--- src/rtl/boot_loader_ctrl.sv ---
// boot_loader_ctrl: start-up sequencer for the rv32i_sc core.
// Streams a data image into the data BRAM write port, then a program image
// into the instruction BRAM write port, then releases the core from stall.
module boot_loader_ctrl #(
  parameter int ADDR_WIDTH = 10,
  parameter int DATA_WIDTH = 32,
  parameter int CNT_WIDTH  = 9,
  parameter int MAX_WORDS  = 256
) (
  input  logic                  clk,
  input  logic                  rst,
  input  logic                  start,
  input  logic [CNT_WIDTH-1:0]  d_count,
  input  logic [CNT_WIDTH-1:0]  i_count,
  input  logic                  src_valid,
  input  logic [DATA_WIDTH-1:0] src_data,
  output logic                  src_ready,
  output logic [ADDR_WIDTH-1:0] d_w_addr,
  output logic [DATA_WIDTH-1:0] d_w_dat,
  output logic                  d_w_enb,
  output logic [ADDR_WIDTH-1:0] i_w_addr,
  output logic [DATA_WIDTH-1:0] i_w_dat,
  output logic                  i_w_enb,
  output logic                  d_bram_init_done,
  output logic                  i_r_enb,
  output logic                  rd_enbl,
  output logic                  pc_stall,
  output logic                  busy,
  output logic                  done,
  output logic                  err
);

  typedef enum logic [2:0] {
    S_IDLE,
    S_LOAD_D,
    S_LOAD_I,
    S_DRAIN,
    S_RELEASE,
    S_RUN,
    S_ERROR
  } state_t;

  localparam logic [CNT_WIDTH-1:0] MAX_CNT = CNT_WIDTH'(MAX_WORDS);
  localparam logic [CNT_WIDTH-1:0] ONE_CNT = CNT_WIDTH'(1);

  state_t                r_state;
  state_t                w_nextState;
  logic [CNT_WIDTH-1:0]  r_idx;
  logic [CNT_WIDTH-1:0]  r_dCount;
  logic [CNT_WIDTH-1:0]  r_iCount;
  logic                  r_dWEnb;
  logic [ADDR_WIDTH-1:0] r_dWAddr;
  logic [DATA_WIDTH-1:0] r_dWDat;
  logic                  r_iWEnb;
  logic [ADDR_WIDTH-1:0] r_iWAddr;
  logic [DATA_WIDTH-1:0] r_iWDat;

  logic                  w_accept;
  logic                  w_startOk;
  logic                  w_overflow;
  logic                  w_lastD;
  logic                  w_lastI;
  logic [ADDR_WIDTH-1:0] w_byteAddr;

  // src_ready depends only on state, so w_accept has no valid-to-ready loop.
  assign w_accept   = src_valid && src_ready;
  assign w_startOk  = (r_state == S_IDLE) && start;
  assign w_overflow = (d_count > MAX_CNT) || (i_count > MAX_CNT);
  assign w_lastD    = (r_idx == (r_dCount - ONE_CNT));
  assign w_lastI    = (r_idx == (r_iCount - ONE_CNT));
  assign w_byteAddr = ADDR_WIDTH'({r_idx, 2'b00});

  // State register; reset aborts any load in progress immediately.
  always_ff @(posedge clk or negedge rst) begin
    if (!rst) begin
      r_state <= S_IDLE;
    end else begin
      r_state <= w_nextState;
    end
  end

  // Next-state logic: start only counts in IDLE, RUN and ERROR are sticky.
  always_comb begin
    w_nextState = r_state;
    case (r_state)
      S_IDLE: begin
        if (start) begin
          if (w_overflow)          w_nextState = S_ERROR;
          else if (d_count != '0)  w_nextState = S_LOAD_D;
          else if (i_count != '0)  w_nextState = S_LOAD_I;
          else                     w_nextState = S_DRAIN;
        end
      end
      S_LOAD_D: begin
        if (w_accept && w_lastD) begin
          w_nextState = (r_iCount != '0) ? S_LOAD_I : S_DRAIN;
        end
      end
      S_LOAD_I: begin
        if (w_accept && w_lastI) w_nextState = S_DRAIN;
      end
      S_DRAIN:   w_nextState = S_RELEASE;
      S_RELEASE: w_nextState = S_RUN;
      S_RUN:     w_nextState = S_RUN;
      S_ERROR:   w_nextState = S_ERROR;
      default:   w_nextState = S_IDLE;
    endcase
  end

  // Moore outputs: handshake, core control and status decoded from state.
  always_comb begin
    src_ready        = 1'b0;
    busy             = 1'b0;
    d_bram_init_done = 1'b0;
    i_r_enb          = 1'b0;
    rd_enbl          = 1'b0;
    pc_stall         = 1'b1;
    done             = 1'b0;
    err              = 1'b0;
    case (r_state)
      S_LOAD_D, S_LOAD_I: begin
        src_ready = 1'b1;
        busy      = 1'b1;
      end
      S_DRAIN: begin
        busy = 1'b1;
      end
      S_RELEASE: begin
        busy             = 1'b1;
        d_bram_init_done = 1'b1;
        i_r_enb          = 1'b1;
        rd_enbl          = 1'b1;
      end
      S_RUN: begin
        d_bram_init_done = 1'b1;
        i_r_enb          = 1'b1;
        rd_enbl          = 1'b1;
        pc_stall         = 1'b0;
        done             = 1'b1;
      end
      S_ERROR: begin
        err = 1'b1;
      end
      default: begin
        pc_stall = 1'b1;
      end
    endcase
  end

  // Word index and latched counts; index restarts at 0 for each image.
  always_ff @(posedge clk or negedge rst) begin
    if (!rst) begin
      r_idx    <= '0;
      r_dCount <= '0;
      r_iCount <= '0;
    end else if (w_startOk) begin
      r_idx    <= '0;
      r_dCount <= d_count;
      r_iCount <= i_count;
    end else if (w_accept) begin
      if (((r_state == S_LOAD_D) && w_lastD) || ((r_state == S_LOAD_I) && w_lastI)) begin
        r_idx <= '0;
      end else begin
        r_idx <= r_idx + ONE_CNT;
      end
    end
  end

  // Registered BRAM write ports: one-cycle enable pulse per accepted word,
  // address and data hold their last value between writes.
  always_ff @(posedge clk or negedge rst) begin
    if (!rst) begin
      r_dWEnb  <= 1'b0;
      r_dWAddr <= '0;
      r_dWDat  <= '0;
      r_iWEnb  <= 1'b0;
      r_iWAddr <= '0;
      r_iWDat  <= '0;
    end else begin
      r_dWEnb <= 1'b0;
      r_iWEnb <= 1'b0;
      if (w_accept && (r_state == S_LOAD_D)) begin
        r_dWEnb  <= 1'b1;
        r_dWAddr <= w_byteAddr;
        r_dWDat  <= src_data;
      end
      if (w_accept && (r_state == S_LOAD_I)) begin
        r_iWEnb  <= 1'b1;
        r_iWAddr <= w_byteAddr;
        r_iWDat  <= src_data;
      end
    end
  end

  assign d_w_enb  = r_dWEnb;
  assign d_w_addr = r_dWAddr;
  assign d_w_dat  = r_dWDat;
  assign i_w_enb  = r_iWEnb;
  assign i_w_addr = r_iWAddr;
  assign i_w_dat  = r_iWDat;

endmodule

--- config.mk ---
export PLATFORM = ihp-sg13g2
export DESIGN_NAME = boot_loader_ctrl
export DESIGN_NICKNAME = d
export VERILOG_FILES = /design/src/rtl/boot_loader_ctrl.sv
export SDC_FILE = /design/constraint.sdc
export NUM_CORES = 1
export LEC_CHECK = 0
export BUFFER_PORTS_ARGS = -buffer_cell sg13g2_buf_2
export CORE_MARGIN = 20
export CORE_UTILIZATION = 49
export CTS_BUF_LIST = sg13g2_buf_2 sg13g2_buf_4 sg13g2_buf_8
export CTS_CLUSTER_DIAMETER = 150
export DETAILED_ROUTE_END_ITERATION = 6
export GPL_ROUTABILITY_DRIVEN = 0
export PLACE_DENSITY = 0.79
export SYNTH_ARGS = -nofsm -noshare
export SYNTH_HDL_FRONTEND = slang
export SYNTH_SLANG_ARGS = --single-unit
--- constraint.sdc ---
create_clock -name clk -period 1.4 [get_ports clk]
set_input_delay 0.14 -clock clk [delete_from_list [all_inputs] [get_ports clk]]
set_output_delay 0.14 -clock clk [all_outputs]
set_load 0.005 [all_outputs]
--- ihp-sg13g2_excerpts/config.mk ---
# From ihp-sg13g2/config.mk (excerpt)
# A value set with ?= is a default, which the design's own settings replace.
export DONT_USE_CELLS += \
sg13g2_lgcp_1 \
sg13g2_sighold \
sg13g2_slgcp_1 \
sg13g2_dfrbp_2
export CORE_MARGIN ?= 17.5
export PLACE_DENSITY ?= 0.65
export MIN_ROUTING_LAYER    ?= Metal2
export MAX_ROUTING_LAYER    ?= Metal5
--- ihp-sg13g2_excerpts/tech.lef ---
# From ihp-sg13g2/lef/sg13g2_tech.lef (excerpt)
LAYER Metal2
  TYPE ROUTING ;
  DIRECTION VERTICAL ;
  PITCH 0.48 ;
  WIDTH 0.20 ;
END Metal2
LAYER Metal3
  TYPE ROUTING ;
  DIRECTION HORIZONTAL ;
  PITCH 0.42 ;
  WIDTH 0.20 ;
END Metal3
LAYER Metal4
  TYPE ROUTING ;
  DIRECTION VERTICAL ;
  PITCH 0.48 ;
  WIDTH 0.20 ;
END Metal4
LAYER Metal5
  TYPE ROUTING ;
  DIRECTION HORIZONTAL ;
  PITCH 0.42 ;
  WIDTH 0.20 ;
END Metal5
# From ihp-sg13g2/lef/sg13g2_stdcell.lef (excerpt)
SITE CoreSite
  CLASS CORE ;
  SIZE 0.48 BY 3.78 ;
END CoreSite
--- ihp-sg13g2_excerpts/setRC.tcl ---
# From ihp-sg13g2/setRC.tcl (excerpt)
# kohm/um and pF/um, for estimates until the routed wires are extracted.
set_layer_rc -layer Metal2 -resistance 2.53519E-03 -capacitance 1.69121E-04
set_layer_rc -layer Metal3 -resistance 1.54329E-03 -capacitance 1.82832E-04
set_layer_rc -layer Metal4 -resistance 6.31424E-04 -capacitance 1.66454E-04
set_layer_rc -layer Metal5 -resistance 6.84051E-04 -capacitance 8.57431E-05
set_wire_rc -signal -resistance 2.07259E-03 -capacitance 1.73072E-04
set_wire_rc -clock -resistance 2.48603E-03 -capacitance 1.44812E-04
--- ihp-sg13g2_excerpts/cells.lib ---
/* An excerpt, not the whole library; the values are those that the flow read. Cells: for some kinds
   of gate, the type with the most instances after synthesis (run 1). Some cells of the worst setup
   path after layout (run 1) are included. Some of that path's arcs have their delay table, with
   only the index points near the path's slews and loads. Where several tables fit an arc's edges,
   the slowest sets its delay; tables that set no delay on this path are left out. Everything else
   is left out. */
/* ihp-sg13g2/lib/sg13g2_stdcell_typ_1p20V_25C.lib */
library (sg13g2_stdcell_typ_1p20V_25C) {
  delay_model : table_lookup;
  capacitive_load_unit (1,pf);
  leakage_power_unit : "1pW";
  time_unit : "1ns";
  voltage_unit : "1V";
  nom_temperature : 25;
  nom_voltage : 1.2;
  operating_conditions (sg13g2_stdcell_typ_1p20V_25C) {
    process : 1;
    temperature : 25;
    voltage : 1.2;
  }
  lu_table_template (TIMING_DELAY_7x7ds1) {
    variable_1 : input_net_transition;
    variable_2 : total_output_net_capacitance;
  }
  cell (sg13g2_a221oi_1) {
    area : 14.5152;
    pin (Y) {
      direction : "output";
      function : "!((A1*A2)+(B1*B2)+C1)";
      max_capacitance : 0.3;
      timing () {
        related_pin : "B2";
        timing_sense : negative_unate;
        timing_type : combinational;
        when : "(A1 * !A2 * B1 * !C1)";
        cell_rise (TIMING_DELAY_7x7ds1) {
          index_1 ("0.0966, 0.174, 0.3294");
          index_2 ("0.001, 0.0234");
          values ( \
            "0.136267, 0.33759", \
            "0.157489, 0.364341", \
            "0.190059, 0.415989" \
          );
        }
      }
    }
    pin (A1) {
      direction : "input";
      capacitance : 0.00296655;
    }
    pin (A2) {
      direction : "input";
      capacitance : 0.00300247;
    }
    pin (B1) {
      direction : "input";
      capacitance : 0.00292453;
    }
    pin (B2) {
      direction : "input";
      capacitance : 0.00302059;
    }
    pin (C1) {
      direction : "input";
      capacitance : 0.0028559;
    }
  }
  cell (sg13g2_buf_2) {
    area : 9.072;
    pin (X) {
      direction : "output";
      function : "A";
      max_capacitance : 0.6;
      timing () {
        related_pin : "A";
        timing_sense : positive_unate;
        timing_type : combinational;
        cell_fall (TIMING_DELAY_7x7ds1) {
          index_1 ("0.0966, 0.174");
          index_2 ("0.001, 0.0468");
          values ( \
            "0.0973287, 0.160149", \
            "0.121182, 0.185907" \
          );
        }
      }
    }
    pin (A) {
      direction : "input";
      capacitance : 0.00261926;
    }
  }
  cell (sg13g2_dfrbpq_1) {
    area : 48.9888;
    cell_leakage_power : 510.516;
    pin (Q) {
      direction : "output";
      function : "IQ";
      max_capacitance : 0.3;
      timing () {
        related_pin : "CLK";
        timing_sense : non_unate;
        timing_type : rising_edge;
        cell_fall (TIMING_DELAY_7x7ds1) {
          index_1 ("0.0186, 0.0966");
          index_2 ("0.001, 0.0234");
          values ( \
            "0.154285, 0.209118", \
            "0.191894, 0.246853" \
          );
        }
      }
    }
    pin (CLK) {
      direction : "input";
      capacitance : 0.00276968;
    }
    pin (D) {
      direction : "input";
      capacitance : 0.00141962;
    }
    pin (RESET_B) {
      direction : "input";
      capacitance : 0.00508666;
    }
    ff (IQ,IQN) {
      clear : "RESET_B'";
      clocked_on : "CLK";
      next_state : "D";
    }
  }
  cell (sg13g2_mux2_1) {
    area : 18.144;
    cell_leakage_power : 246.339;
    pin (X) {
      direction : "output";
      function : "(!S*A0)+(S*A1)";
      max_capacitance : 0.3;
    }
    pin (A0) {
      direction : "input";
      capacitance : 0.00278055;
    }
    pin (A1) {
      direction : "input";
      capacitance : 0.00288461;
    }
    pin (S) {
      direction : "input";
      capacitance : 0.00505031;
    }
  }
  cell (sg13g2_nand2_1) {
    area : 7.2576;
    cell_leakage_power : 81.2456;
    pin (Y) {
      direction : "output";
      function : "!(A*B)";
      max_capacitance : 0.3;
    }
    pin (A) {
      direction : "input";
      capacitance : 0.00288593;
    }
    pin (B) {
      direction : "input";
      capacitance : 0.00297812;
    }
  }
  cell (sg13g2_nand4_1) {
    area : 10.8864;
    pin (Y) {
      direction : "output";
      function : "!(A*B*C*D)";
      max_capacitance : 0.3;
      timing () {
        related_pin : "C";
        timing_sense : negative_unate;
        timing_type : combinational;
        cell_rise (TIMING_DELAY_7x7ds1) {
          index_1 ("0.0186, 0.0966");
          index_2 ("0.001, 0.0234, 0.039");
          values ( \
            "0.0334166, 0.0978735, 0.141451", \
            "0.06469, 0.141592, 0.186053" \
          );
        }
      }
    }
    pin (A) {
      direction : "input";
      capacitance : 0.00287103;
    }
    pin (B) {
      direction : "input";
      capacitance : 0.00301034;
    }
    pin (C) {
      direction : "input";
      capacitance : 0.00302907;
    }
    pin (D) {
      direction : "input";
      capacitance : 0.00299934;
    }
  }
}
* Use of the excerpt's cells after synthesis (run 1) *
instances and area
  cell type                      number  area of all instances (um^2)
  dfrbpq_1                       112     5486.7
  mux2_1                         91      1651.1
  nand2_1                        31      225.0
  nand4_1                        14      152.4
  a221oi_1                       6       87.1
  types not in the excerpt (28)  193     1963.0
  all cells                      447     9565.4

* Worst setup path after layout (run 1), arc by arc *
Extracted parasitics: loads include the wires, and delays are computed at the effective capacitance, not at the whole load.

launch
  path kind = flip-flop to flip-flop
  clock arrival at the launching flip-flop = 0.2282 ns

arcs
  cell type  pins      edge in and out  wire delay to the input (ns)  input transition (ns)  fanout  output load (pF)  arc delay (ns)
  dfrbpq_1   CLK -> Q  rise -> fall     0.0000                        0.0329                 2       0.0081            0.1784
  or4_1      B -> X    fall -> fall     0.0001                        0.0337                 2       0.0108            0.2243
  nor3_2     C -> Y    fall -> rise     0.0001                        0.0654                 2       0.0078            0.0916
  nand3b_1   B -> Y    rise -> fall     0.0001                        0.0891                 1       0.0091            0.1308
  a221oi_1   B2 -> Y   fall -> rise     0.0001                        0.1028                 2       0.0111            0.2291
  nand3b_1   B -> Y    rise -> fall     0.0002                        0.2015                 3       0.0138            0.1962
  buf_2      A -> X    fall -> fall     0.0001                        0.1533                 8       0.0322            0.1583
  nand4_1    C -> Y    fall -> rise     0.0004                        0.0641                 1       0.0039            0.0608
  nand3_1    B -> Y    rise -> fall     0.0000                        0.0480                 1       0.0035            0.0788

end of the path
  data arrival time = 1.5777 ns
  data required time = 1.5026 ns
  path slack = -0.0751 ns

==> flow_summary.json, run 1 <==
{
  "cts_tree": "done",
  "power_density_nw_per_um2": 516,
  "multiInputGateArea_um2": 3670,
  "drt_iter0_drc": 214,
  "grt_pass1_wl_mm": 30.6,
  "antenna_found_initial": 0,
  "cts_num_sinks": 112,
  "dp_cells": 652,
  "ir_worst_vdd_uv": 11000,
  "rrSetupSlack_ns": -0.08,
  "final_common_cell": "buf_2",
  "initial_core_util_pct": 50.5,
  "overflow": 0,
  "tightest_slew_ns": 0.310,
  "worstPathRequired_ns": 1.50,
  "crit_path_start_kind": "flop",
  "violations": "max-fanout violations, negative setup slack",
  "cts_root_buffer": "buf_8",
  "rsz0062_at_grt": "true",
  "drt_wl_total_mm": 20.2,
  "taps": 0,
  "syn-cell-area_um2": 9570,
  "slew_violations": 0,
  "clock_path_buffers": 2,
  "wl_metal2_mm": 10.6,
  "setup_ws_ns": -0.0751,
  "fillers": 933,
  "drv_fanout": 1,
  "pre_cts_slack_ns": -0.0464,
  "cap_violations": 0,
  "end_kind": "flop",
  "drive_gt1_share_pct": 28.8,
  "status": "complete, but fails checks",
  "final_cell_mix": "156 x buf_2, 110 x dfrbpq_1, 91 x mux2_1, 84 x buf_1, 31 x nand2_1",
  "grt_pass1_vias": 4335,
  "maxSlewHeadroom_pct": 87.7,
  "antenna_cells": 0,
  "avgSynthCellArea_um2": 21.4,
  "ys_warn_count": 1,
  "dieArea_um2": 32300,
  "timing.final.crit_share_pct": 105,
  "port_buffers": 143,
  "drcViolationCount": 0,
  "min_delay_path_depth": 2,
  "rows": 36,
  "grt_max_degree": 17,
  "fin_area_um2": 11700,
  "num_vias": 4087,
  "place_area_um2": 11200,
  "die_w_um": 180,
  "htreeDepth": 4,
  "ios": 148,
  "ys_ff_latch": 112,
  "hp-class": "input port to flop",
  "core-area_um2": 18900,
  "ys_seq_area_share_pct": 57.4,
  "crit_type": "flop to flop",
  "dp_hpwl_mm": 16.4,
  "numCtsBuffers": 17,
  "skew_ns": 0.00640,
  "fmax_mhz": 678,
  "grtUsageTotal_pct": 8.38,
  "synth_cell_type_count": 33,
  "wl_metal4_um": 350,
  "clk_latency_ns": 0.23,
  "finalNonFillerCells": 674,
  "hold_buffers": 0,
  "regArea_um2": 5490,
  "synth_flop_cell": "dfrbpq_1",
  "drt-wirelength-per-cell_um": 30.0,
  "reg2reg_depth": 8,
  "hold_viol": 0,
  "die_y_um": 180,
  "metal3_length_mm": 9.26,
  "path_clk_slew_ns": 0.03,
  "vias_per_cell": 6.06,
  "setup_viol": 9,
  "cp.arrival_ns": 1.58,
  "cellLeakagePower_uw": 0.531,
  "synthCells": 447,
  "antenna_left": 0,
  "syn2layout_area_growth_pct": 22.7,
  "drt-pass1-iter-count": 4,
  "cp_max_fo": 8,
  "min_period_ns": 1.48,
  "nets": 730
}
## per-stage QoR
step | hold WS, ns | setup TNS, ns | utilization, % | power (uW)
2_1_floorplan | 0.237 | -0.00248 | - | 4370
3_3_place_gp | 0.272 | 0 | 59.2 | 4480
3_5_place_dp | 0.277 | -0.237 | 59.2 | 4480
4_1_cts | 0.0932 | -0.00232 | 61.7 | 6090
5_1_grt | 0.0877 | -1.15 | 61.9 | 6210
6_report | 0.107 | -0.522 | 61.9 | 6060
## flip-flops by register name (all words and copies together), names as in the netlist
signal	flops
r_dCount	9
d_w_dat	32
r_iCount	9
d_w_enb	1
i_w_dat	32
r_state	3
i_w_addr	8
d_w_addr	8
r_idx	9
i_w_enb	1
## power by group
| group | switching (uW) | internal [uW] | total [uW] |
|---|---|---|---|
| clock network | 735 | 886 | 1620 |
| registers | 0 | 4310 | 4310 |
| logic | 73.8 | 49.0 | 123 |
| total | 809 | 5250 | 6060 |
## layer usage
layer   up-vias  global-route usage, %  part of all wire, %
Metal3       82                   13.3                   46
Metal4        0                 0.0850                  1.7
Metal1     2113                      -                    -
Metal2     1892                   20.9                   52
Metal5        -                      0                    0
## timing repair
action / 4_1_cts / 5_1_grt
pin swaps: 4 / 7
setup buffers: 4 / 1
setup endpoints to repair: 10 / 18
gates resized for setup: 6 / 10
## path summary, 6_finish.rpt
check,startpoint,to
hold reg to reg,i_w_addr[6]$_DFFE_PN0P_,i_w_addr[6]$_DFFE_PN0P_
hold / removal,src_data[1],i_w_dat[1]$_DFFE_PN0P_
min in group asynchronous,rst,i_w_dat[29]$_DFFE_PN0P_
max in group asynchronous,rst,d_w_dat[23]$_DFFE_PN0P_
setup / recovery,r_iCount[1]$_DFFE_PN0P_,r_idx[5]$_DFFE_PN0P_
setup reg to reg,r_iCount[1]$_DFFE_PN0P_,r_idx[5]$_DFFE_PN0P_
## critical path, stage by stage (launching register included)
cell and delay, ns:
dfrbpq_1 0.18, or4_1 0.22, nor3_2 0.09, nand3b_1 0.13
a221oi_1 0.23, nand3b_1 0.20, buf_2 0.16, nand4_1 0.06
nand3_1 0.08
## cells in the mapped netlist (3+ instances only)
cell	instances	area share, %
nand2b_1	6	0.57
xnor2_1	10	1.5
a21oi_1	16	1.5
buf_8	6	1.5
xor2_1	8	1.2
nand2_1	31	2.4
mux2_1	91	17
or2_1	4	0.38
and3_1	3	0.40
nand4_1	14	1.6
a221oi_1	6	0.91
dfrbpq_1	112	57
nand3_1	10	0.95
o21ai_1	15	1.4
and2_1	6	0.57
nor3_1	11	1.0
nor2_1	15	1.1
nor4_1	7	0.80
or4_1	3	0.46
nor2b_1	16	1.5
buf_4	6	0.91
a22oi_1	4	0.45
buf_1	25	1.9
nand3b_1	3	0.40
inv_1	10	0.57
## area by class of cell
cell class / instances / share of cell area, %
inverters: 10 / 0.464
tie cells: 4 / 0.247
flip-flops and latches: 112 / 46.8
repair buffers: 244 / 17.8
multi-input cells: 287 / 31.3
clock buffers: 17 / 3.42
## kinds of logic after synthesis
| logic type | count (synthesis) | share of synthesized area (%) |
|---|---|---|
| mux | 92 | 17.5 |
| compound gates | 43 | 4.57 |
| simple gates | 134 | 12.9 |
| buf+inv | 47 | 4.86 |
| flops | 112 | 57.4 |
| other cells | 1 | 0.0759 |
| xor+xnor | 18 | 2.73 |
Note: power is estimated with default switching activity, not from simulation.
==> run 2, diff against run 1 <==
--- a/config.mk
+++ b/config.mk
@@ -13,6 +13,7 @@
 export DETAILED_ROUTE_END_ITERATION = 6
 export GPL_ROUTABILITY_DRIVEN = 0
 export PLACE_DENSITY = 0.79
+export SKIP_LAST_GASP = 1
 export SYNTH_ARGS = -nofsm -noshare
 export SYNTH_HDL_FRONTEND = slang
 export SYNTH_SLANG_ARGS = --single-unit
==> flow_summary.json, run 2 (synthesis results as in run 1) <==
{
  "status": "complete, but fails checks",
  "violations": "max-fanout violations, negative setup slack",
  "rsz0062_at_grt": "true",
  "antenna_found_initial": 0,
  "crit_type": "flop to flop",
  "taps": 0,
  "ir_worst_vdd_uv": 11000,
  "hp-class": "input port to flop",
  "wl_metal4_um": 354,
  "numCtsBuffers": 17,
  "fmax_mhz": 678,
  "fin_tns_setup_ns": -0.534,
  "rows": 36,
  "min_period_ns": 1.48,
  "dieArea_um2": 32300,
  "cts_tree": "done",
  "drcViolationCount": 0,
  "path_clk_slew_ns": 0.03,
  "fillers": 932,
  "port_buffers": 143,
  "die_w_um": 180,
  "tightest_slew_ns": 0.309,
  "pwr-share-seq_pct": 71.2,
  "power.internal_uw": 5250,
  "switchingPower_uw": 809,
  "ios": 148,
  "drt-wirelength-per-cell_um": 29.9,
  "p_comb_share_pct": 2.0,
  "cellLeakagePower_uw": 0.531,
  "finalNonFillerCells": 674,
  "cp.arrival_ns": 1.58,
  "cts_root_buffer": "buf_8",
  "setup_ws_ns": -0.0752,
  "grt_pass1_vias": 4335,
  "clock_path_buffers": 2,
  "r2r_end": "r_idx[5]$_DFFE_PN0P_",
  "antenna_left": 0,
  "drt-pass1-iter-count": 4,
  "core-area_um2": 18900,
  "holdPathEnd": "i_w_dat[1]$_DFFE_PN0P_",
  "wl_metal2_mm": 10.6,
  "fin_area_um2": 11700,
  "cap_violations": 0,
  "maxSlewHeadroom_pct": 87.7,
  "hold_viol": 0,
  "num_vias": 4085,
  "dp_hpwl_mm": 16.4,
  "die_y_um": 180,
  "crit_path_start_kind": "flop",
  "r2r-start": "r_iCount[1]$_DFFE_PN0P_",
  "syn2layout_area_growth_pct": 22.6,
  "slew_violations": 0,
  "grtUsageTotal_pct": 8.38,
  "drt_wl_total_mm": 20.2,
  "power_density_nw_per_um2": 517,
  "dp_cells": 652,
  "worstPathRequired_ns": 1.50,
  "skew_ns": 0.00668,
  "drt_iter0_drc": 175,
  "final_cell_mix": "156 x buf_2, 110 x dfrbpq_1, 91 x mux2_1, 84 x buf_1, 31 x nand2_1",
  "vias_per_cell": 6.06,
  "overflow": 0,
  "drv_fanout": 1,
  "rrSetupSlack_ns": -0.08,
  "worstHoldStart": "src_data[1]",
  "metal3_length_mm": 9.21,
  "timing.final.crit_share_pct": 105,
  "drive_gt1_share_pct": 28.6,
  "nets": 730,
  "htreeDepth": 4,
  "setup_viol": 9,
  "initial_core_util_pct": 50.5,
  "hold_buffers": 0,
  "cts_num_sinks": 112,
  "reg2reg_depth": 8,
  "swShare_pct": 13.4,
  "clockPowerShare_pct": 26.8,
  "antenna_cells": 0,
  "cp_max_fo": 8,
  "grt_max_degree": 17,
  "grt_pass1_wl_mm": 30.6,
  "end_kind": "flop",
  "clk_latency_ns": 0.23,
  "final_common_cell": "buf_2",
  "place_area_um2": 11200,
  "min_delay_path_depth": 2
}
==> run 2: cell types whose count changed in the layout (fill, tap and decap cells not counted) <==
cell,previous run,this run
a21oi_2,5,4
a21oi_1,11,12
==> run 2: area by class of cell <==
type                       count  area, um^2  area share (%)
sequential                   112        5490            46.8
multi-input combinational    287        3660            31.2
timing repair buffer         244        2090            17.8
clock buffer                  17         401            3.42
inverter                      10        54.4           0.464
tie                            4        29.0           0.248
==> run 2: power by group through the flow <==
stage	Clock, uW	Combinational [uW]	Sequential (uW)
floorplan	0	8.39	4360
global placement	0	116	4360
detailed placement	0	122	4360
CTS	1650	123	4310
global route	1770	135	4310
finish	1620	123	4310
==> run 2: critical path, stage by stage, from the launching register on <==
cell	delay [ns]
dfrbpq_1	0.18
or4_1	0.22
nor3_2	0.09
nand3b_1	0.13
a221oi_1	0.24
nand3b_1	0.19
buf_2	0.16
nand4_1	0.06
nand3_1	0.08
==> run 2: layer usage <==
metal	track usage (%)	part of all wire (%)	vias up
Metal1	-	-	2112
Metal2	20.9	53	1885
Metal3	13.3	46	86
Metal4	0.0850	1.8	2
Metal5	0	0.055	-
==> run 2: repair_timing <==
item,in CTS,in global routing
setup buffers,4,1
setup endpoints to repair,10,18
resized for setup,6,9
endpoints found under the hold margin,0,0
pin swaps,4,7
==> run 2: metrics by stage <==
step	hold slack [ns]	setup WS (ns)	utilization [%]	power, uW
6_report	0.107	-0.0752	61.9	6060
5_1_grt	0.0877	-0.147	61.9	6210
4_1_cts	0.0932	-0.00232	61.7	6090
3_5_place_dp	0.277	-0.0464	59.2	4480
3_3_place_gp	0.272	0.0119	59.2	4480
2_1_floorplan	0.237	-0.00248	-	4370
==> run 2: worst max path at each step <==
| stage | from | slack, ns | depth (start not counted) | to |
|---|---|---|---|---|
| CTS | r_iCount[0]$_DFFE_PN0P_ | -0.002 | 9 | r_idx[5]$_DFFE_PN0P_ |
| global placement | r_iCount[0]$_DFFE_PN0P_ | 0.01 | 8 | r_idx[1]$_DFFE_PN0P_ |
| finish | r_iCount[1]$_DFFE_PN0P_ | -0.08 | 8 | r_idx[5]$_DFFE_PN0P_ |
| floorplan | r_dCount[2]$_DFFE_PN0P_ | -0.002 | 9 | r_idx[6]$_DFFE_PN0P_ |
| detailed placement | r_iCount[0]$_DFFE_PN0P_ | -0.05 | 7 | r_idx[6]$_DFFE_PN0P_ |
| global route | r_dCount[2]$_DFFE_PN0P_ | -0.15 | 10 | r_idx[5]$_DFFE_PN0P_ |
==> run 3, diff against run 2 <==
--- a/config.mk
+++ b/config.mk
@@ -6,6 +6,7 @@
 export NUM_CORES = 1
 export LEC_CHECK = 0
 export BUFFER_PORTS_ARGS = -buffer_cell sg13g2_buf_2
+export CORE_ASPECT_RATIO = 0.75
 export CORE_MARGIN = 20
 export CORE_UTILIZATION = 49
 export CTS_BUF_LIST = sg13g2_buf_2 sg13g2_buf_4 sg13g2_buf_8
==> flow_summary.json, run 3 (synthesis results as in run 1) <==
{
  "status": "complete, but fails checks",
  "violations": "max-fanout violations, negative setup slack",
  "final_common_cell": "buf_2",
  "antenna_cells": 0,
  "r2r-start": "r_dCount[1]$_DFFE_PN0P_",
  "antenna_left": 0,
  "grt_pass1_vias": 4371,
  "dp_cells": 644,
  "cellLeakagePower_uw": 0.526,
  "num_vias": 4161,
  "rsz0062_at_grt": "true",
  "dieArea_um2": 32400,
  "drv_fanout": 1,
  "end_kind": "flop",
  "pre_cts_slack_ns": -0.134,
  "grtUsageTotal_pct": 8.34,
  "min_delay_path_depth": 3,
  "metal3_length_mm": 9.29,
  "cts_root_buffer": "buf_8",
  "clk_latency_ns": 0.23,
  "path_clk_slew_ns": 0.03,
  "core-area_um2": 18800,
  "hold_viol": 0,
  "min_period_ns": 1.47,
  "drive_gt1_share_pct": 30.7,
  "setup_ws_ns": -0.0723,
  "initial_core_util_pct": 50.8,
  "taps": 0,
  "htreeDepth": 4,
  "dp_hpwl_mm": 16.4,
  "die_w_um": 201,
  "clock_path_buffers": 2,
  "port_buffers": 143,
  "drt_wl_total_mm": 20.5,
  "cap_violations": 0,
  "crit_start": "r_dCount[1]$_DFFE_PN0P_",
  "cp_slowest_cell": "dfrbpq_2",
  "crit_path_frequent_cell": "buf_2",
  "final_cell_mix": "169 x buf_2, 107 x dfrbpq_1, 91 x mux2_1, 73 x buf_1, 30 x nand2_1",
  "holdPathEnd": "r_dCount[8]$_DFFE_PN0P_",
  "drt-wirelength-per-cell_um": 30.4,
  "cp_max_fo": 8,
  "finalNonFillerCells": 675,
  "vias_per_cell": 6.16,
  "maxSlewHeadroom_pct": 90.6,
  "cts_num_sinks": 112,
  "rrSetupSlack_ns": -0.07,
  "highest_layer": "Metal4",
  "ios": 148,
  "crit_type": "flop to flop",
  "rows": 31,
  "numCtsBuffers": 17,
  "cts_tree": "done",
  "tightest_slew_ns": 0.235,
  "slowest_delay_ns": 0.19,
  "worstPathCellList": "nor4_2, buf_2, buf_2, xnor2_1, a221oi_1, nor3_2, nand4_1, buf_2, nand4_1, o21ai_1",
  "overflow": 0,
  "wl_metal2_mm": 10.4,
  "slew_violations": 0,
  "timing.final.crit_share_pct": 105,
  "die_y_um": 161,
  "antenna_found_initial": 0,
  "ir_worst_vdd_uv": 7280,
  "drt_iter0_drc": 181,
  "hp-class": "input port to flop",
  "nets": 731,
  "crit_path_start_kind": "flop",
  "drt-pass1-iter-count": 4,
  "drcViolationCount": 0,
  "wl_metal4_um": 759,
  "r2r_end": "r_idx[0]$_DFFE_PN0P_",
  "fmax_mhz": 679,
  "post-route-util_pct": 62.4,
  "syn2layout_area_growth_pct": 22.9,
  "cp.arrival_ns": 1.57,
  "power_density_nw_per_um2": 516,
  "setup_viol": 10,
  "reg2reg_depth": 10,
  "grt_max_degree": 17,
  "skew_ns": 0.00601,
  "fillers": 909,
  "worstHoldStart": "d_count[8]",
  "worstPathRequired_ns": 1.50,
  "grt_pass1_wl_mm": 31.1
}
## run 3: metal layers
| metal | global-route usage [%] | up-vias |
|---|---|---|
| Metal4 | 0.108 | 0 |
| Metal5 | 0 | - |
| Metal2 | 20.2 | 1924 |
| Metal1 | - | 2112 |
| Metal3 | 13.7 | 125 |
## run 3: worst max-delay path by stage
stage,endpoint,slack (ns),depth (start not counted)
floorplan,r_idx[6]$_DFFE_PN0P_,-0.002,9
CTS,r_idx[0]$_DFFE_PN0P_,-0.05,9
finish,r_idx[0]$_DFFE_PN0P_,-0.07,10
global route,r_idx[0]$_DFFE_PN0P_,-0.14,10
global placement,r_idx[6]$_DFFE_PN0P_,-0.03,7
detailed placement,r_idx[0]$_DFFE_PN0P_,-0.13,8
## run 3: worst max-delay path, delay by kind of cell (launching register included)
kind | cells | cell delay, ns
DFF | 1 | 0.19
AOI/OAI and AO/OA | 2 | 0.30
and+or+nand+nor | 4 | 0.44
buffers and inverters | 3 | 0.34
xor gates and xnor gates | 1 | 0.06
## run 3: repair_timing
action / in CTS / in global routing
pin swaps: 10 / 16
setup buffers: 11 / 3
endpoints found under the setup margin: 10 / 40
resized for setup: 12 / 15
hold buffers: 0 / 0
## run 3: area by class of cell
| class | count | area (um^2) | area share, % |
|---|---|---|---|
| tie | 4 | 29.0 | 0.247 |
| sequential | 112 | 5500 | 46.7 |
| timing repair buffer | 245 | 2120 | 18.1 |
| inverter | 10 | 54.4 | 0.463 |
| clock buffer | 17 | 401 | 3.41 |
| multi-input combinational | 287 | 3650 | 31.1 |
## run 3: through the flow
step           cell area, um^2  setup TNS, ns  hold WS, ns  total power [uW]
5_1_grt                  11800          -1.37       0.0809              6200
2_1_floorplan             9590       -0.00248        0.237              4370
3_5_place_dp             11100         -0.616        0.277              4480
3_3_place_gp             11100        -0.0907        0.274              4480
6_report                 11800         -0.475        0.103              6060
4_1_cts                  11700         -0.171       0.0878              6090
## run 3: report_power, final
group | switching (uW) | internal, uW | total [uW]
Clock | 737 | 886 | 1620
Sequential | 0 | 4310 | 4310
Combinational | 75.8 | 50.8 | 127
Total | 813 | 5250 | 6060
